$ cat config.mk
export PLATFORM = asap7
export DESIGN_NAME = fft_frame_sequencer
export DESIGN_NICKNAME = d
export VERILOG_FILES = /design/src/rtl/fft_frame_sequencer_pkg.sv /design/src/rtl/fft_frame_sequencer_addr_gen.sv /design/src/rtl/fft_frame_sequencer.sv
export SDC_FILE = /design/constraint.sdc
export NUM_CORES = 1
export LEC_CHECK = 0
export BUFFER_PORTS_ARGS = -buffer_cell BUFx4_ASAP7_75t_R
export CORE_ASPECT_RATIO = 0.7
export CORE_MARGIN = 1
export CORE_UTILIZATION = 57
export CORNER = TC
export CTS_BUF_LIST = BUFx16f_ASAP7_75t_R
export CTS_CLUSTER_DIAMETER = 40
export DETAILED_ROUTE_END_ITERATION = 12
export MAX_ROUTING_LAYER = M5
export PLACE_DENSITY_LB_ADDON = 0.15
export SLEW_MARGIN = 25
export SYNTH_ARGS = -nofsm -noshare
export SYNTH_HDL_FRONTEND = slang
export SYNTH_SLANG_ARGS = --single-unit
$ cat constraint.sdc
# times in ps, capacitances in fF
create_clock -name i_clk -period 370 [get_ports i_clk]
set_clock_uncertainty 5 [all_clocks]
set_input_delay 18.5 -clock i_clk [delete_from_list [all_inputs] [get_ports i_clk]]
set_output_delay 18.5 -clock i_clk [all_outputs]
set_load 3 [all_outputs]
$ cat src/rtl/fft_frame_sequencer_pkg.sv
// Shared constants, state encoding and helpers for the FFT frame sequencer.
// Imported by the sequencer top and its address generator.
package fft_frame_sequencer_pkg;

  localparam int N        = 16;
  localparam int STAGES   = 4;
  localparam int BFLY_LAT = 2;

  localparam int AW = STAGES;
  localparam int KW = STAGES - 1;
  localparam int SW = 2;
  localparam int DW = $clog2(BFLY_LAT + 1);

  typedef enum logic [2:0] {
    ST_IDLE    = 3'd0,
    ST_LOAD    = 3'd1,
    ST_COMPUTE = 3'd2,
    ST_DRAIN   = 3'd3,
    ST_UNLOAD  = 3'd4
  } state_t;

  function automatic logic [AW-1:0] bitrev(
    input logic [AW-1:0] x
  );
    logic [AW-1:0] r;
    r = '0;
    for (int i = 0; i < AW; i++)
      r[i] = x[AW-1-i];
    return r;
  endfunction

endpackage

$ cat src/rtl/fft_frame_sequencer_addr_gen.sv
// Butterfly address generator: (stage, k) -> top/bottom RAM address, twiddle.
// Ports: i_stage, i_k in; o_rd_a, o_rd_b, o_tw out. Purely combinational.
module fft_frame_sequencer_addr_gen
  import fft_frame_sequencer_pkg::*;
(
  input  logic [SW-1:0] i_stage,
  input  logic [KW-1:0] i_k,
  output logic [AW-1:0] o_rd_a,
  output logic [AW-1:0] o_rd_b,
  output logic [KW-1:0] o_tw
);

  logic [AW-1:0] half;
  logic [AW-1:0] mask;
  logic [AW-1:0] kx;
  logic [AW-1:0] low;
  logic [AW-1:0] twx;

  // half is a power of two, so k/half and k%half reduce to masks:
  // (k/half)*2*half == (k & ~mask) << 1.
  always_comb begin
    kx     = AW'(i_k);
    half   = AW'(N / 2) >> i_stage;
    mask   = half - AW'(1);
    low    = kx & mask;
    o_rd_a = ((kx & ~mask) << 1) | low;
    o_rd_b = o_rd_a | half;
    twx    = low << i_stage;
    o_tw   = twx[KW-1:0];
  end

endmodule

$ cat src/rtl/fft_frame_sequencer.sv
// Frame scheduler for the 16-point radix-2 DIF FFT: load, per-stage
// butterfly issue with delayed write-back, drain, bit-reversed unload.
// Ports: i_clk/i_rst; load i_in_valid/o_in_ready; RAM o_wr_*, o_rd_*;
// o_tw_addr, o_bfly_valid, o_stage; unload i_out_ready/o_out_valid/
// o_out_last; status o_frame_done, o_busy.
module fft_frame_sequencer
  import fft_frame_sequencer_pkg::*;
(
  input  logic          i_clk,
  input  logic          i_rst,
  input  logic          i_in_valid,
  output logic          o_in_ready,
  output logic          o_wr_en,
  output logic [AW-1:0] o_wr_addr_a,
  output logic [AW-1:0] o_wr_addr_b,
  output logic [AW-1:0] o_rd_addr_a,
  output logic [AW-1:0] o_rd_addr_b,
  output logic [KW-1:0] o_tw_addr,
  output logic          o_bfly_valid,
  output logic [SW-1:0] o_stage,
  input  logic          i_out_ready,
  output logic          o_out_valid,
  output logic          o_out_last,
  output logic          o_frame_done,
  output logic          o_busy
);

  state_t        state;
  logic [AW-1:0] cnt;
  logic [KW-1:0] k;
  logic [SW-1:0] stage;
  logic [DW-1:0] dcnt;

  logic [AW-1:0] ag_a;
  logic [AW-1:0] ag_b;
  logic [KW-1:0] ag_tw;

  logic          wb_v [BFLY_LAT];
  logic [AW-1:0] wb_a [BFLY_LAT];
  logic [AW-1:0] wb_b [BFLY_LAT];

  logic          load_wr;
  logic          wb_en;

  fft_frame_sequencer_addr_gen u_addr_gen (
    .i_stage (stage),
    .i_k     (k),
    .o_rd_a  (ag_a),
    .o_rd_b  (ag_b),
    .o_tw    (ag_tw)
  );

  always_ff @(posedge i_clk or posedge i_rst) begin
    if (i_rst) begin
      state        <= ST_IDLE;
      cnt          <= '0;
      k            <= '0;
      stage        <= '0;
      dcnt         <= '0;
      o_in_ready   <= 1'b0;
      o_bfly_valid <= 1'b0;
      o_out_valid  <= 1'b0;
      o_frame_done <= 1'b0;
      o_busy       <= 1'b0;
    end else begin
      o_frame_done <= 1'b0;
      unique case (state)
        ST_IDLE: begin
          state      <= ST_LOAD;
          cnt        <= '0;
          o_in_ready <= 1'b1;
          o_busy     <= 1'b1;
        end
        ST_LOAD: begin
          if (i_in_valid) begin
            if (cnt == AW'(N - 1)) begin
              state        <= ST_COMPUTE;
              cnt          <= '0;
              k            <= '0;
              stage        <= '0;
              o_in_ready   <= 1'b0;
              o_bfly_valid <= 1'b1;
            end else begin
              cnt <= cnt + AW'(1);
            end
          end
        end
        ST_COMPUTE: begin
          if (k == KW'(N / 2 - 1)) begin
            state        <= ST_DRAIN;
            k            <= '0;
            dcnt         <= '0;
            o_bfly_valid <= 1'b0;
          end else begin
            k <= k + KW'(1);
          end
        end
        ST_DRAIN: begin
          if (dcnt == DW'(BFLY_LAT - 1)) begin
            dcnt <= '0;
            if (stage == SW'(STAGES - 1)) begin
              state       <= ST_UNLOAD;
              stage       <= '0;
              cnt         <= '0;
              o_out_valid <= 1'b1;
            end else begin
              state        <= ST_COMPUTE;
              stage        <= stage + SW'(1);
              k            <= '0;
              o_bfly_valid <= 1'b1;
            end
          end else begin
            dcnt <= dcnt + DW'(1);
          end
        end
        ST_UNLOAD: begin
          if (i_out_ready) begin
            if (cnt == AW'(N - 1)) begin
              state        <= ST_IDLE;
              cnt          <= '0;
              o_out_valid  <= 1'b0;
              o_frame_done <= 1'b1;
              o_busy       <= 1'b0;
            end else begin
              cnt <= cnt + AW'(1);
            end
          end
        end
        default: begin
          state        <= ST_IDLE;
          cnt          <= '0;
          k            <= '0;
          stage        <= '0;
          dcnt         <= '0;
          o_in_ready   <= 1'b0;
          o_bfly_valid <= 1'b0;
          o_out_valid  <= 1'b0;
          o_busy       <= 1'b0;
        end
      endcase
    end
  end

  // Read side: butterfly addresses while issuing, bit-reversed
  // unload address while streaming out, zero otherwise.
  always_comb begin
    o_rd_addr_a = '0;
    o_rd_addr_b = '0;
    o_tw_addr   = '0;
    if (o_bfly_valid) begin
      o_rd_addr_a = ag_a;
      o_rd_addr_b = ag_b;
      o_tw_addr   = ag_tw;
    end else if (o_out_valid) begin
      o_rd_addr_a = bitrev(cnt);
    end
  end

  // Write-back delay line matches the butterfly pipeline depth.
  // Reset clears it so an abandoned frame issues no late writes.
  always_ff @(posedge i_clk or posedge i_rst) begin
    if (i_rst) begin
      for (int i = 0; i < BFLY_LAT; i++) begin
        wb_v[i] <= 1'b0;
        wb_a[i] <= '0;
        wb_b[i] <= '0;
      end
    end else begin
      wb_v[0] <= o_bfly_valid;
      wb_a[0] <= o_rd_addr_a;
      wb_b[0] <= o_rd_addr_b;
      for (int i = 1; i < BFLY_LAT; i++) begin
        wb_v[i] <= wb_v[i-1];
        wb_a[i] <= wb_a[i-1];
        wb_b[i] <= wb_b[i-1];
      end
    end
  end

  // Load writes are strobed in the handshake cycle so the RAM
  // captures the sample presented alongside i_in_valid.
  assign load_wr = o_in_ready & i_in_valid;
  assign wb_en   = wb_v[BFLY_LAT-1];
  assign o_wr_en = load_wr | wb_en;

  always_comb begin
    o_wr_addr_a = '0;
    o_wr_addr_b = '0;
    if (load_wr) begin
      o_wr_addr_a = cnt;
    end else if (wb_en) begin
      o_wr_addr_a = wb_a[BFLY_LAT-1];
      o_wr_addr_b = wb_b[BFLY_LAT-1];
    end
  end

  assign o_stage    = stage;
  assign o_out_last = o_out_valid & (cnt == AW'(N - 1));

endmodule

# Word level (Yosys, flattened, before mapping)
# Cells that the tools add are included.
[word_totals]
reg_bits = 37
inputBits = 4
elab_cells = 122
[classes]
add_sub_neg = 5
eq_ne = 16
shifts = 2
mux = 52
bitwise_logic = 15
reduce_logical = 16
[ops]
columns = ["op", "count"]
rows = [
  ["2-to-1 mux 4 bit", 12],
  ["2-to-1 mux 3 bit", 12],
  ["inequality test 2 bit (second input constant)", 8],
  ["one-hot mux 4 bit (4 select lines)", 1],
  ["one-hot mux 3 bit (5 select lines)", 1],
  ["AND reduction 5 bit", 3],
  ["OR reduction 3 bit", 5],
  ["2-to-1 mux 1 bit", 13],
  ["2-to-1 mux 2 bit", 6],
  ["one-hot mux 2 bit (3 select lines)", 2],
  ["one-hot mux 3 bit (4 select lines)", 1],
  ["AND reduction 6 bit", 2],
  ["one-hot mux 1 bit (3 select lines)", 3],
  ["OR 4 bit", 2],
  ["inverter 1 bit", 7],
  ["equality test 3 x 2 -> 1 bit (second input constant)", 2],
  ["equality test 3 bit (second input constant)", 2],
  ["AND reduction 3 bit", 2],
  ["adder 2 x 1 -> 2 bit (second input constant)", 2],
  ["adder 4 x 1 -> 4 bit (second input constant)", 1],
  ["bitwise AND 3 x 4 -> 4 bit", 1],
  ["equality test 4 bit (second input constant)", 1],
  ["one-hot mux 1 bit (4 select lines)", 1],
  ["AND reduction 4 bit", 1],
  ["other kinds (14)", 15],
]

# Depth between registers and ports, before layout
# Gate-level depths: netlist of run 1.
[logic_depth]
depth_word = 7
ltp_mapped = 7
depth_no_buf = 5

# Hierarchy
# A second synthesis of run 1 with hierarchy kept.
[hier_totals]
hier_cells = 216
area_unflattened_um2 = 30.501
[modules_own_cells]
columns = ["mod", "instances", "cells_per_inst", "area_per_inst_um2", "seq_area_each_um2"]
rows = [
  ["fft_frame_sequencer", 1, 194, 28.460, 14.026],
  ["fft_frame_sequencer_addr_gen", 1, 22, 2.041, 0.000],
]

# Worst setup path before layout of run 1
# OpenSTA, ideal clock, no wires.
[synth_path]
path_kind = "reg2reg"
from = "register cnt[1]"
to = "register o_bfly_valid"
setup_ps = 8.6
arrival_ps = 256.2
required_time_ps = 356.4
slack_ps = 100.2
path_stages_with_launch = 7
path_buffers = 1
synth_period_minus_slack_ps = 269.8
cell_sequence = "DFFASRHQNx1 OR4x1 OA21x2 AO21x1 BUFx6f OR4x1 OA21x2"
[synth_via]
elab_chain_len = 3
[synth_lines]
columns = ["item", "line_no", "text"]
rows = [
  ["from (decl)", "fft_frame_sequencer.sv:29", "logic [AW-1:0] cnt;"],
  ["from (signal assigned)", "fft_frame_sequencer.sv:84", "cnt <= cnt + AW'(1);"],
  ["from (signal assigned)", "fft_frame_sequencer.sv:125", "cnt <= cnt + AW'(1);"],
  ["equality test 4 bit", "fft_frame_sequencer.sv:76", "if (cnt == AW'(N - 1)) begin"],
  ["inequality test 2 bit (no source line)", "-", ""],
  ["AND reduction 6 bit (no source line)", "-", ""],
  ["to (signal assigned)", "fft_frame_sequencer.sv:82", "o_bfly_valid <= 1'b1;"],
  ["to (signal assigned)", "fft_frame_sequencer.sv:93", "o_bfly_valid <= 1'b0;"],
  ["to (signal assigned)", "fft_frame_sequencer.sv:110", "o_bfly_valid <= 1'b1;"],
  ["to (decl)", "fft_frame_sequencer.sv:19", "output logic o_bfly_valid,"],
]
# No other way between the ends.
# A chain may end at the register's enable or synchronous reset.

# Worst setup path in the final report of run 1
[layout_path]
from = "register stage[1] (netlist: o_stage[1])"
to = "output o_rd_addr_b[1]"
[layout_via]
elab_chain_len = 7
elab_cells_between_ends = 8
classes_between = "1 x add/sub; 1 x shift; 1 x mux; 5 x bitwise"
[layout_lines]
columns = ["item", "line_no", "text"]
rows = [
  ["from (decl)", "fft_frame_sequencer.sv:31", "logic [SW-1:0] stage;"],
  ["from (signal assigned)", "fft_frame_sequencer.sv:108", "stage <= stage + SW'(1);"],
  ["right shift 4 x 2 -> 4 bit (*)", "fft_frame_sequencer_addr_gen.sv:23", "half = AW'(N / 2) >> i_stage;"],
  ["subtractor 4 x 1 -> 4 bit", "fft_frame_sequencer_addr_gen.sv:24", "mask = half - AW'(1);"],
  ["inverter 3 bit", "fft_frame_sequencer_addr_gen.sv:26", "o_rd_a = ((kx & ~mask) << 1) | low;"],
  ["bitwise AND 3 bit", "fft_frame_sequencer_addr_gen.sv:26", ""],
  ["OR 4 bit", "fft_frame_sequencer_addr_gen.sv:26", ""],
  ["OR 4 bit (*)", "fft_frame_sequencer_addr_gen.sv:27", "o_rd_b = o_rd_a | half;"],
  ["2-to-1 mux 4 bit (*)", "fft_frame_sequencer.sv:150", "if (o_bfly_valid) begin"],
  ["to (decl)", "fft_frame_sequencer.sv:17", "output logic [AW-1:0] o_rd_addr_b,"],
]
# Every way passes the cells marked *; elsewhere a longest branch is shown, timed or not.

==> results of run 1 <==
==> layout by cell type (no fill, tap or decap) <==
cell type    synthesis  routed
NOR2x1              15      15
XOR2x2               1       1
OR4x1                2       2
OAI22x1              1       1
AO32x1               5       5
AND2x2              11      11
OA211x2              2       2
AOI21x1              1       1
AO221x1              2       2
OR3x1               17      17
NOR3x1               1       1
AO21x1              15      15
OR2x2                3       3
OA21x2              19      19
BUFx3                4       2
INVx2                0       1
OAI21x1              6       6
TIEHIx1              1      37
AND3x1              10      10
DFFASRHQNx1         37      37
AOI211x1             1       1
BUFx4                0      31
AND4x1               5       5
NAND2x1              5       5
INVx1               34      34
AOI22x1              1       1
BUFx16f              0       5
OA22x2               1       1
INVx3                0       1
==> kinds of logic after synthesis <==
logic type             count (synthesis)
other                                  1
flip-flops                            37
AND/OR/NAND/NOR                       69
buffers and inverters                 46
AO/OA/AOI/OAI                         54
XOR/XNOR                               1
==> where the power goes <==
group | internal, mW | switching, mW | leakage (nW)
sequential | 0.170 | 0.0553 | 6.05
clock | 0.0949 | 0.0477 | 2.69
combinational | 0.172 | 0.172 | 17.9
==> registers in the layout (all words and copies together) (netlist names) <==
name,count
o_out_valid,1
o_busy,1
o_stage,2
cnt,4
wb_en,1
wb_a,8
o_in_ready,1
o_bfly_valid,1
state,3
wb_b,8
o_frame_done,1
k,3
dcnt,2
wb_v,1
==> metrics by stage <==
| step | hold WS, ps | cell area (um^2) | power (mW) | worst slack (ps) |
|---|---|---|---|---|
| after global placement | 41.7 | 33.9 | 0.566 | 73.6 |
| after CTS | 1.21 | 35.6 | 0.714 | 57.6 |
| after detailed placement | 42.1 | 33.9 | 0.569 | 68.9 |
| after global routing | 0.723 | 35.6 | 0.734 | 48.7 |
| after floorplan | 16.0 | 30.3 | 0.498 | 100 |
| final | 1.04 | 35.6 | 0.713 | 54.1 |
==> worst reg2reg max path, delay by kind of cell (launching register included) <==
kind	cells	stage delay (ps)
AO/OA/AOI/OAI	3	127
flip-flops	1	89
AND/OR/NAND/NOR	2	78
==> layer usage <==
layer	share of wire [%]	GRT usage (%)
M7	0	-
M6	0	-
M5	3.9	3.35
M4	8.3	2.43
M3	50	16.6
M2	37	18.2
==> layout make-up <==
| type | count | area share (%) |
|---|---|---|
| Timing Repair Buffer | 33 | 9.38 |
| Multi-Input combinational cell | 124 | 34.2 |
| Tie cell | 37 | 4.55 |
| Clock buffer | 5 | 4.51 |
| Sequential cell | 37 | 39.4 |
| Tap cell | 42 | 3.44 |
| Inverter | 34 | 4.18 |
| Clock inverter | 2 | 0.369 |
==> path summary, 6_finish.rpt <==
kind | startpoint | slack, ps | to | cells past startpoint
setup / recovery | o_stage[1]$_DFFE_PP0P_ | 54 | o_rd_addr_b[1] | 5
hold / removal | i_out_ready | 1 | o_frame_done$_DFF_PP0_ | 2
setup reg to reg | state[0]$_DFFE_PP0P_ | 65 | o_bfly_valid$_DFFE_PP0P_ | 5
hold reg to reg | wb_b[5]$_DFF_PP0_ | 41 | wb_b[1]$_DFF_PP0_ | 1
max in group asynchronous | i_rst | 250 | dcnt[1]$_DFFE_PP0P_ | 3
min in group asynchronous | i_rst | 14 | wb_en$_DFF_PP0_ | 2
==> flow_summary.ini, run 1 <==
[critical_path]
critPathMaxStageDelay_ps = 103
critPathRequiredTime_ps = 347
cp_num_buf_inv = 1
cp.arrival_ps = 292
critPathSlowestCell = DFFASRHQNx1
critPathKind = register to output pin
path_max_fanout = 14
worstPathCellList = NOR2x1 -> AOI22x1 -> OA21x2 -> NOR2x1 -> BUFx4
cp-start-kind = register
critical_path.most_common_cell = NOR2x1
critical_path.endpoint_type = output pin
crit_family = flip-flops

[cts]
ctsResizeCount = 0
clockBufferDepth = 2
path_clk_slew_ps = 10
cts_buffers = 5
cts_num_sinks = 37
cts-htree-levels = 2
post-cts-setup-buffers = 0
clock_latency_ps = 40
cts_hold_buf = 0
cts_tree = done
root_buffer = BUFx16f

[timing]
relSlewSlack_pct = 56.5
slew_viol_final = 0
grt_setup_unrepaired = no
layout_min_cycle_time_ps = 316
worst_pin_slew_ps = 139
setup_viol = 0
max_freq_ghz = 3.17
timing.setup.tns_ps = 0
post-route-period-util_pct = 85.4
finalHoldViolations = 0

[synthesis]
syn_area_um2 = 28.7
syn_area_per_cell_um2 = 0.138
yosys.area.top_type = DFFASRHQNx1
synth_most_common_cell = DFFASRHQNx1
netlist.area_leader.share_pct = 48.8
synth.distinct_cells = 27
ys_async_sr_fraction_pct = 100
synth_xor_area_share_pct = 0.558
synth_comb_area_leader = simple AND/OR/NAND/NOR gates
syn_inst = 208
ys_seq_area_share_pct = 48.8
synthAdderAreaFrac_pct = 0
yosysWarnings = 1
synthTopCellsByCount = 37 x DFFASRHQNx1, 34 x INVx1, 19 x OA21x2
synth_ff_type = DFFASRHQNx1
ys_seq_elements = 37
synth-compound-area-share_pct = 20.2
synthTopCellsByArea = DFFASRHQNx1 49%, OA21x2 6.8%, INVx1 5.2%, OR3x1 5.2%, AO21x1 4.6%
synth-simple-area-share_pct = 21.6

[power]
vdd_drop_max_v = 0.00649
cellLeakagePower_nw = 26.6
power_density_mw_per_mm2 = 20000

[detailed_routing]
drt_iter0_drc = 83
viasPerCell = 6.58
wl_m2_um = 201
dr_wl_m3_um = 271
first_pass_iters = 4
wirelength_um = 539
wl_m4_um = 45
ant_nets = 0
drc = 0
avgRoutedWirePerCell_um = 1.72
vias = 2067

[global_routing]
grt_pass1_vias = 1903
grt-ovfl-total = 0
grt_first_pass_wirelength_um = 856
gr-usage-all-layers_pct = 10.8
grt_start_max_net_pins = 22

[status]
status = complete, no violations

[finish]
drive_gt1_share_pct = 28.3
fin_nets = 276
syn_to_final_growth_pct = 23.9
instances_no_fill = 314
nFillCells = 246
final_util_pct = 74.5
seqCellArea_um2 = 14.0
diodes = 0
multi_input_comb_area_um2 = 12.2

[placed_design]
gp_congestion = 0.619
port_buffers = 31
place.detailed.hpwl_um = 405
dp.cells = 307

[floorplan]
core_um2 = 47.8
dieArea_um2 = 83.2
dieHeight_um = 7.94
placementRows = 21
initial_core_util_pct = 60.1
die_x_um = 10.5
io_pins = 32

[min_path]
holdCritPathClass = input port to register

[job]
maxCapViolCount = 0
Note: power is estimated with default switching activity, not from simulation.
==> run 2: changes to the inputs <==
--- a/config.mk
+++ b/config.mk
@@ -8,7 +8,7 @@
 export BUFFER_PORTS_ARGS = -buffer_cell BUFx4_ASAP7_75t_R
 export CORE_ASPECT_RATIO = 0.7
 export CORE_MARGIN = 1
-export CORE_UTILIZATION = 57
+export CORE_UTILIZATION = 58
 export CORNER = TC
 export CTS_BUF_LIST = BUFx16f_ASAP7_75t_R
 export CTS_CLUSTER_DIAMETER = 40
@@ -18,4 +18,6 @@
 export SLEW_MARGIN = 25
 export SYNTH_ARGS = -nofsm -noshare
 export SYNTH_HDL_FRONTEND = slang
+export SYNTH_HIERARCHICAL = 1
+export SYNTH_MINIMUM_KEEP_SIZE = 0
 export SYNTH_SLANG_ARGS = --single-unit
==> run 2 against run 1 <==
Net effect: design area up 5.9%; flip-flop and latch count did not move; sequential share of layout area shrank 2.2 points; clock-buffer cell count unchanged; non-clock buffer count rose by 4; routed wire length fell by 0.19%; worst setup slack got worse by 4.7 ps; sequential power down 11%; via count up 5.7%; combinational power increased by 14%; synthesized cell count rose by 3.8%; register-to-register slack better by 3 ps; critical endpoint is now o_rd_addr_a[2]; highest routed layer unchanged.
==> flow_summary.ini, run 2 <==
[detailed_routing]
first_pass_iters = 3
avgRoutedWirePerCell_um = 1.62
ant_nets = 0
vias = 2184
drc = 0
viasPerCell = 6.58
wirelength_um = 538
drt_iter0_drc = 60

[cts]
clockBufferDepth = 2
cts_buffers = 5
root_buffer = BUFx16f
cts-htree-levels = 2
post-cts-setup-buffers = 0
cts_tree = done
ctsResizeCount = 0
cts_hold_buf = 0
path_clk_slew_ps = 11
clock_latency_ps = 40
cts_num_sinks = 37

[placed_design]
place.detailed.hpwl_um = 401
post-place-ws_ps = 72.4
port_buffers = 31
gp_congestion = 0.560
dpl_cell_area_um2 = 35.8

[status]
status = complete, no violations

[critical_path]
critPathRequiredTime_ps = 347
cp-start-kind = register
critical_path.endpoint_type = output pin
critPathKind = register to output pin
path_max_fanout = 11
cp.arrival_ps = 297

[timing]
setup_viol = 0
setup_slack_ps = 49.4
post-route-period-util_pct = 86.6
layout_min_cycle_time_ps = 321
slew_viol_final = 0
grt_setup_unrepaired = no
relSlewSlack_pct = 63.5
max_freq_ghz = 3.12
finalHoldViolations = 0
timing.setup.tns_ps = 0
worst_pin_slew_ps = 117

[floorplan]
placementRows = 22
dieHeight_um = 8.07
die_x_um = 10.7
initial_core_util_pct = 59.4
dieArea_um2 = 86.1
io_pins = 32
core_um2 = 51.3

[finish]
fin_nets = 291
drive_gt1_share_pct = 28.8
final_area_um2 = 37.7
diodes = 0
final_util_pct = 73.4
syn_to_final_growth_pct = 23.5
top_regs = wb_a (8), wb_b (8), cnt (4)
most-common-layout-cells = 37 x DFFASRHQNx1, 37 x TIEHIx1, 31 x BUFx4, 29 x INVx1, 18 x AO21x1

[synthesis]
ys_async_sr_fraction_pct = 100
synth.distinct_cells = 32
synthTopCellsByArea = DFFASRHQNx1 46%, AO21x1 5.2%, AND3x1 4.6%, INVx1 4.2%, BUFx6f 3.8%
synth_ff_type = DFFASRHQNx1
syn_inst = 216
syn_area_per_cell_um2 = 0.141
syn_area_um2 = 30.5
yosys.area.top_type = DFFASRHQNx1
yosysWarnings = 33
ys_seq_area_share_pct = 46.0
netlist.area_leader.share_pct = 46.0
ys_seq_elements = 37
synthTopCellsByCount = 37 x DFFASRHQNx1, 29 x INVx1, 18 x AO21x1
synth_most_common_cell = DFFASRHQNx1

[job]
maxCapViolCount = 0

[global_routing]
grt_pass1_vias = 1936
m4_usage_pct = 2.58
grt_use_m3_pct = 15.8
grt-ovfl-total = 0
gr-usage-m2_pct = 18.7
grt_start_max_net_pins = 38
gr-usage-all-layers_pct = 10.5
grt_first_pass_wirelength_um = 884
busiest_layer = M2

[power]
power_density_mw_per_mm2 = 19700
vdd_drop_max_v = 0.00791
cellLeakagePower_nw = 28.9

[min_path]
holdCritPathClass = input port to asynchronous set/reset pin
## run 2: changes by cell type in the layout (fill, tap and decap cells not counted), moves of 4 or more
cell,delta
NAND2x1,+6
INVx1,-5
NOR2x1,-4
BUFx3,+4
AOI21x1,+4
OR3x1,-4
OA21x2,-10
AND3x1,+6
## run 2: cell families (layout without fill, tap and decap cells)
logic type,count (synthesis),after routing,share of synthesized area (%)
xor+xnor,1,1,0.526
compound gates,55,55,20.0
buf+inv,42,78,9.27
simple gates,80,80,24.0
flops,37,37,46.0
other cells,1,37,0.143
## run 2: where the power goes
part           total, mW  internal (mW)  switching, mW  leakage, nW
logic              0.392          0.179          0.213         19.9
clock network      0.151         0.0974         0.0531         2.86
registers          0.201          0.171         0.0298         6.11
total              0.744          0.447          0.296         28.9
## run 2: path summary, 6_finish.rpt
path / startpoint / slack, ps / depth (start not counted) / end
max reg2reg: cnt[2]$_DFFE_PP0P_ / 69 / 5 / k[1]$_DFFE_PP0P_
min: i_rst / 19 / 3 / wb_a[1]$_DFF_PP0_
min in group i_clk: i_out_ready / 31 / 4 / o_frame_done$_DFF_PP0_
min reg2reg: wb_v[1]$_DFF_PP0_ / 41 / 1 / wb_en$_DFF_PP0_
max: o_stage[0]$_DFFE_PP0P_ / 49 / 6 / o_rd_addr_a[2]
max in group asynchronous: i_rst / 310 / 3 / dcnt[1]$_DFFE_PP0P_
## run 2: cell type report
| type | count | area, um^2 |
|---|---|---|
| sequential | 37 | 14.0 |
| tie | 37 | 1.62 |
| clock inverter | 3 | 0.262 |
| clock buffer | 5 | 1.60 |
| multi-input combinational | 136 | 13.6 |
| inverter | 33 | 1.59 |
| fill | 271 | 13.6 |
| timing repair buffer | 37 | 3.69 |
| tap | 44 | 1.28 |
## run 2: layer usage
layer	vias to the layer above	routed length [um]	share of wire (%)
M5	0	17	3.2
M1	830	-	-
M6	0	0	0
M7	-	0	0
M3	151	265	49
M2	1173	193	36
M4	30	62	12
## run 2: critical path, cell delays in order (launching register included)
cell and delay, ps:
DFFASRHQNx1 71, INVx1 59, INVx4 24, AND3x1 22, AO21x2 24, AO21x1 24, BUFx4 31
## run 2: per-stage QoR
stage	total power, mW	hold slack (ps)	std cells
2_1_floorplan	0.527	41.2	252
3_3_place_gp	0.591	41.7	324
3_5_place_dp	0.594	42.0	324
4_1_cts	0.745	22.7	332
5_1_grt	0.767	23.7	332
6_report	0.744	19.1	332
==> run 3: changes to the inputs <==
==> constraint.sdc (replaced) <==
# times in ps, capacitances in fF
create_clock -name i_clk -period 339 [get_ports i_clk]
set_clock_uncertainty 5 [all_clocks]
set_input_delay 16.95 -clock i_clk [delete_from_list [all_inputs] [get_ports i_clk]]
set_output_delay 16.95 -clock i_clk [all_outputs]
set_load 3 [all_outputs]
==> run 3 against run 2 <==
Net effect: clock power rose by 9%; utilization up 0.51 points; routed wire length increased by 1.3%; die area did not move; via count rose by 0.96%; critical path depth is the same; critical endpoint unchanged; largest cell class unchanged; largest power group unchanged.
==> flow_summary.ini, run 3 (synthesis results as in run 2) <==
[status]
status = complete, no violations

[detailed_routing]
avgRoutedWirePerCell_um = 1.63
wirelength_um = 545
ant_nets = 0
viasPerCell = 6.58
drc = 0
wl_m2_um = 204
vias = 2205
first_pass_iters = 3
dr_wl_m3_um = 257
wl_m4_um = 69
drt_iter0_drc = 52

[critical_path]
reg2reg_setup_slack_ps = 51
critPathMaxStageDelay_ps = 72
path_max_fanout = 11
critPathKind = register to output pin
cp_num_buf_inv = 3
critPathRequiredTime_ps = 317
critical_path.endpoint_type = output pin
crit_family = buffers and inverters
r2r_cells = 5
reg2reg_from = cnt[3]$_DFFE_PP0P_
r2r-end = k[1]$_DFFE_PP0P_
critPathSlowestCell = DFFASRHQNx1
cp-start-kind = register
cp.arrival_ps = 300
worstPathCellList = INVx1 -> INVx4 -> AND3x1 -> AO21x2 -> AO21x1 -> BUFx4
crit_start = o_stage[0]$_DFFE_PP0P_

[floorplan]
io_pins = 32
core_um2 = 51.3
initial_core_util_pct = 59.4
die_x_um = 10.7
placementRows = 22
dieArea_um2 = 86.1
dieHeight_um = 8.07

[finish]
nFillCells = 261
most-common-layout-cells = 37 x DFFASRHQNx1, 37 x TIEHIx1, 31 x BUFx4, 29 x INVx1, 18 x AO21x1
drive_gt1_share_pct = 29.6
final_util_pct = 73.9
syn_to_final_growth_pct = 24.4
diodes = 0
top_regs = wb_a (8), wb_b (8), cnt (4)
fin_nets = 294

[cts]
cts_num_sinks = 37
cts-htree-levels = 2
path_clk_slew_ps = 11
cts_buffers = 5
post-cts-setup-buffers = 0
root_buffer = BUFx16f
cts_tree = done
ctsResizeCount = 0
clock_latency_ps = 40
clockBufferDepth = 2
cts_hold_buf = 0

[timing]
layout_min_cycle_time_ps = 322
worst_pin_slew_ps = 119
post-route-period-util_pct = 94.9
relSlewSlack_pct = 62.9
setup_viol = 0
timing.setup.tns_ps = 0
grt_setup_unrepaired = no
setup_slack_ps = 17.2
slew_viol_final = 0
finalHoldViolations = 0
max_freq_ghz = 3.11

[power]
power_uw = 818
power_density_mw_per_mm2 = 21600
vdd_drop_max_v = 0.00959
cellLeakagePower_nw = 29.3

[global_routing]
grt-ovfl-total = 0
grt_first_pass_wirelength_um = 934
grt_pass1_vias = 2040
grt_start_max_net_pins = 38
gr-usage-all-layers_pct = 11.0

[placed_design]
gp_congestion = 0.599
post-place-ws_ps = 55.5
place.detailed.hpwl_um = 402
port_buffers = 31

[job]
maxCapViolCount = 0

[min_path]
holdCritPathClass = input port to asynchronous set/reset pin
[run 3: changes by cell type in the layout (fill, tap and decap cells not counted)]
cell	delta
INVx3	-1
BUFx3	+3
INVx6	-1
INVx5	+1
INVx4	+1
[run 3: worst max-delay path by stage]
stage                                   to  depth (start not counted)
after floorplan           k[2]$_DFFE_PP0P_                          6
after global placement    k[2]$_DFFE_PP0P_                          5
after detailed placement  k[2]$_DFFE_PP0P_                          5
after CTS                   o_rd_addr_a[2]                          6
after global routing        o_rd_addr_b[1]                          6
final                       o_rd_addr_a[2]                          6
[run 3: area by class of cell]
cell class                      instances  area (um^2)  share of cell area, %
Timing Repair Buffer                   40         3.95                   10.4
Tap cell                               44         1.28                   3.38
Multi-Input combinational cell        136         13.6                   35.9
Sequential cell                        37         14.0                   37.0
Clock inverter                          3        0.262                  0.692
Clock buffer                            5         1.60                   4.23
Tie cell                               37         1.62                   4.27
Inverter                               33         1.59                   4.19
[run 3: metal layers]
layer / vias up / share of wire [%] / track usage [%]
M1: 836 / - / -
M2: 1174 / 37 / 20.6
M3: 169 / 47 / 15.6
M4: 26 / 13 / 3.59
M5: 0 / 2.6 / 1.66
M6: 0 / 0 / -
M7: - / 0 / -
[run 3: worst min-delay path, cell delays in order]
cell	delay (ps)
BUFx4	22
INVx1	8
BUFx3	48
[run 3: stage by stage]
step | instances | instance area (um^2) | hold slack (ps)
after floorplan | 252 | 32.1 | 39.6
after global placement | 327 | 36.1 | 41.7
after detailed placement | 327 | 36.1 | 41.9
after CTS | 335 | 37.9 | 20.7
after global routing | 335 | 37.9 | 22.9
final | 335 | 37.9 | 15.1
[run 3: report_power, final]
group          total (mW)  leakage, nW  internal, mW  switching, mW
sequential          0.218         6.11         0.187         0.0315
combinational       0.436         20.4         0.199          0.236
clock               0.165         2.86         0.106         0.0586
total               0.818         29.3         0.492          0.327
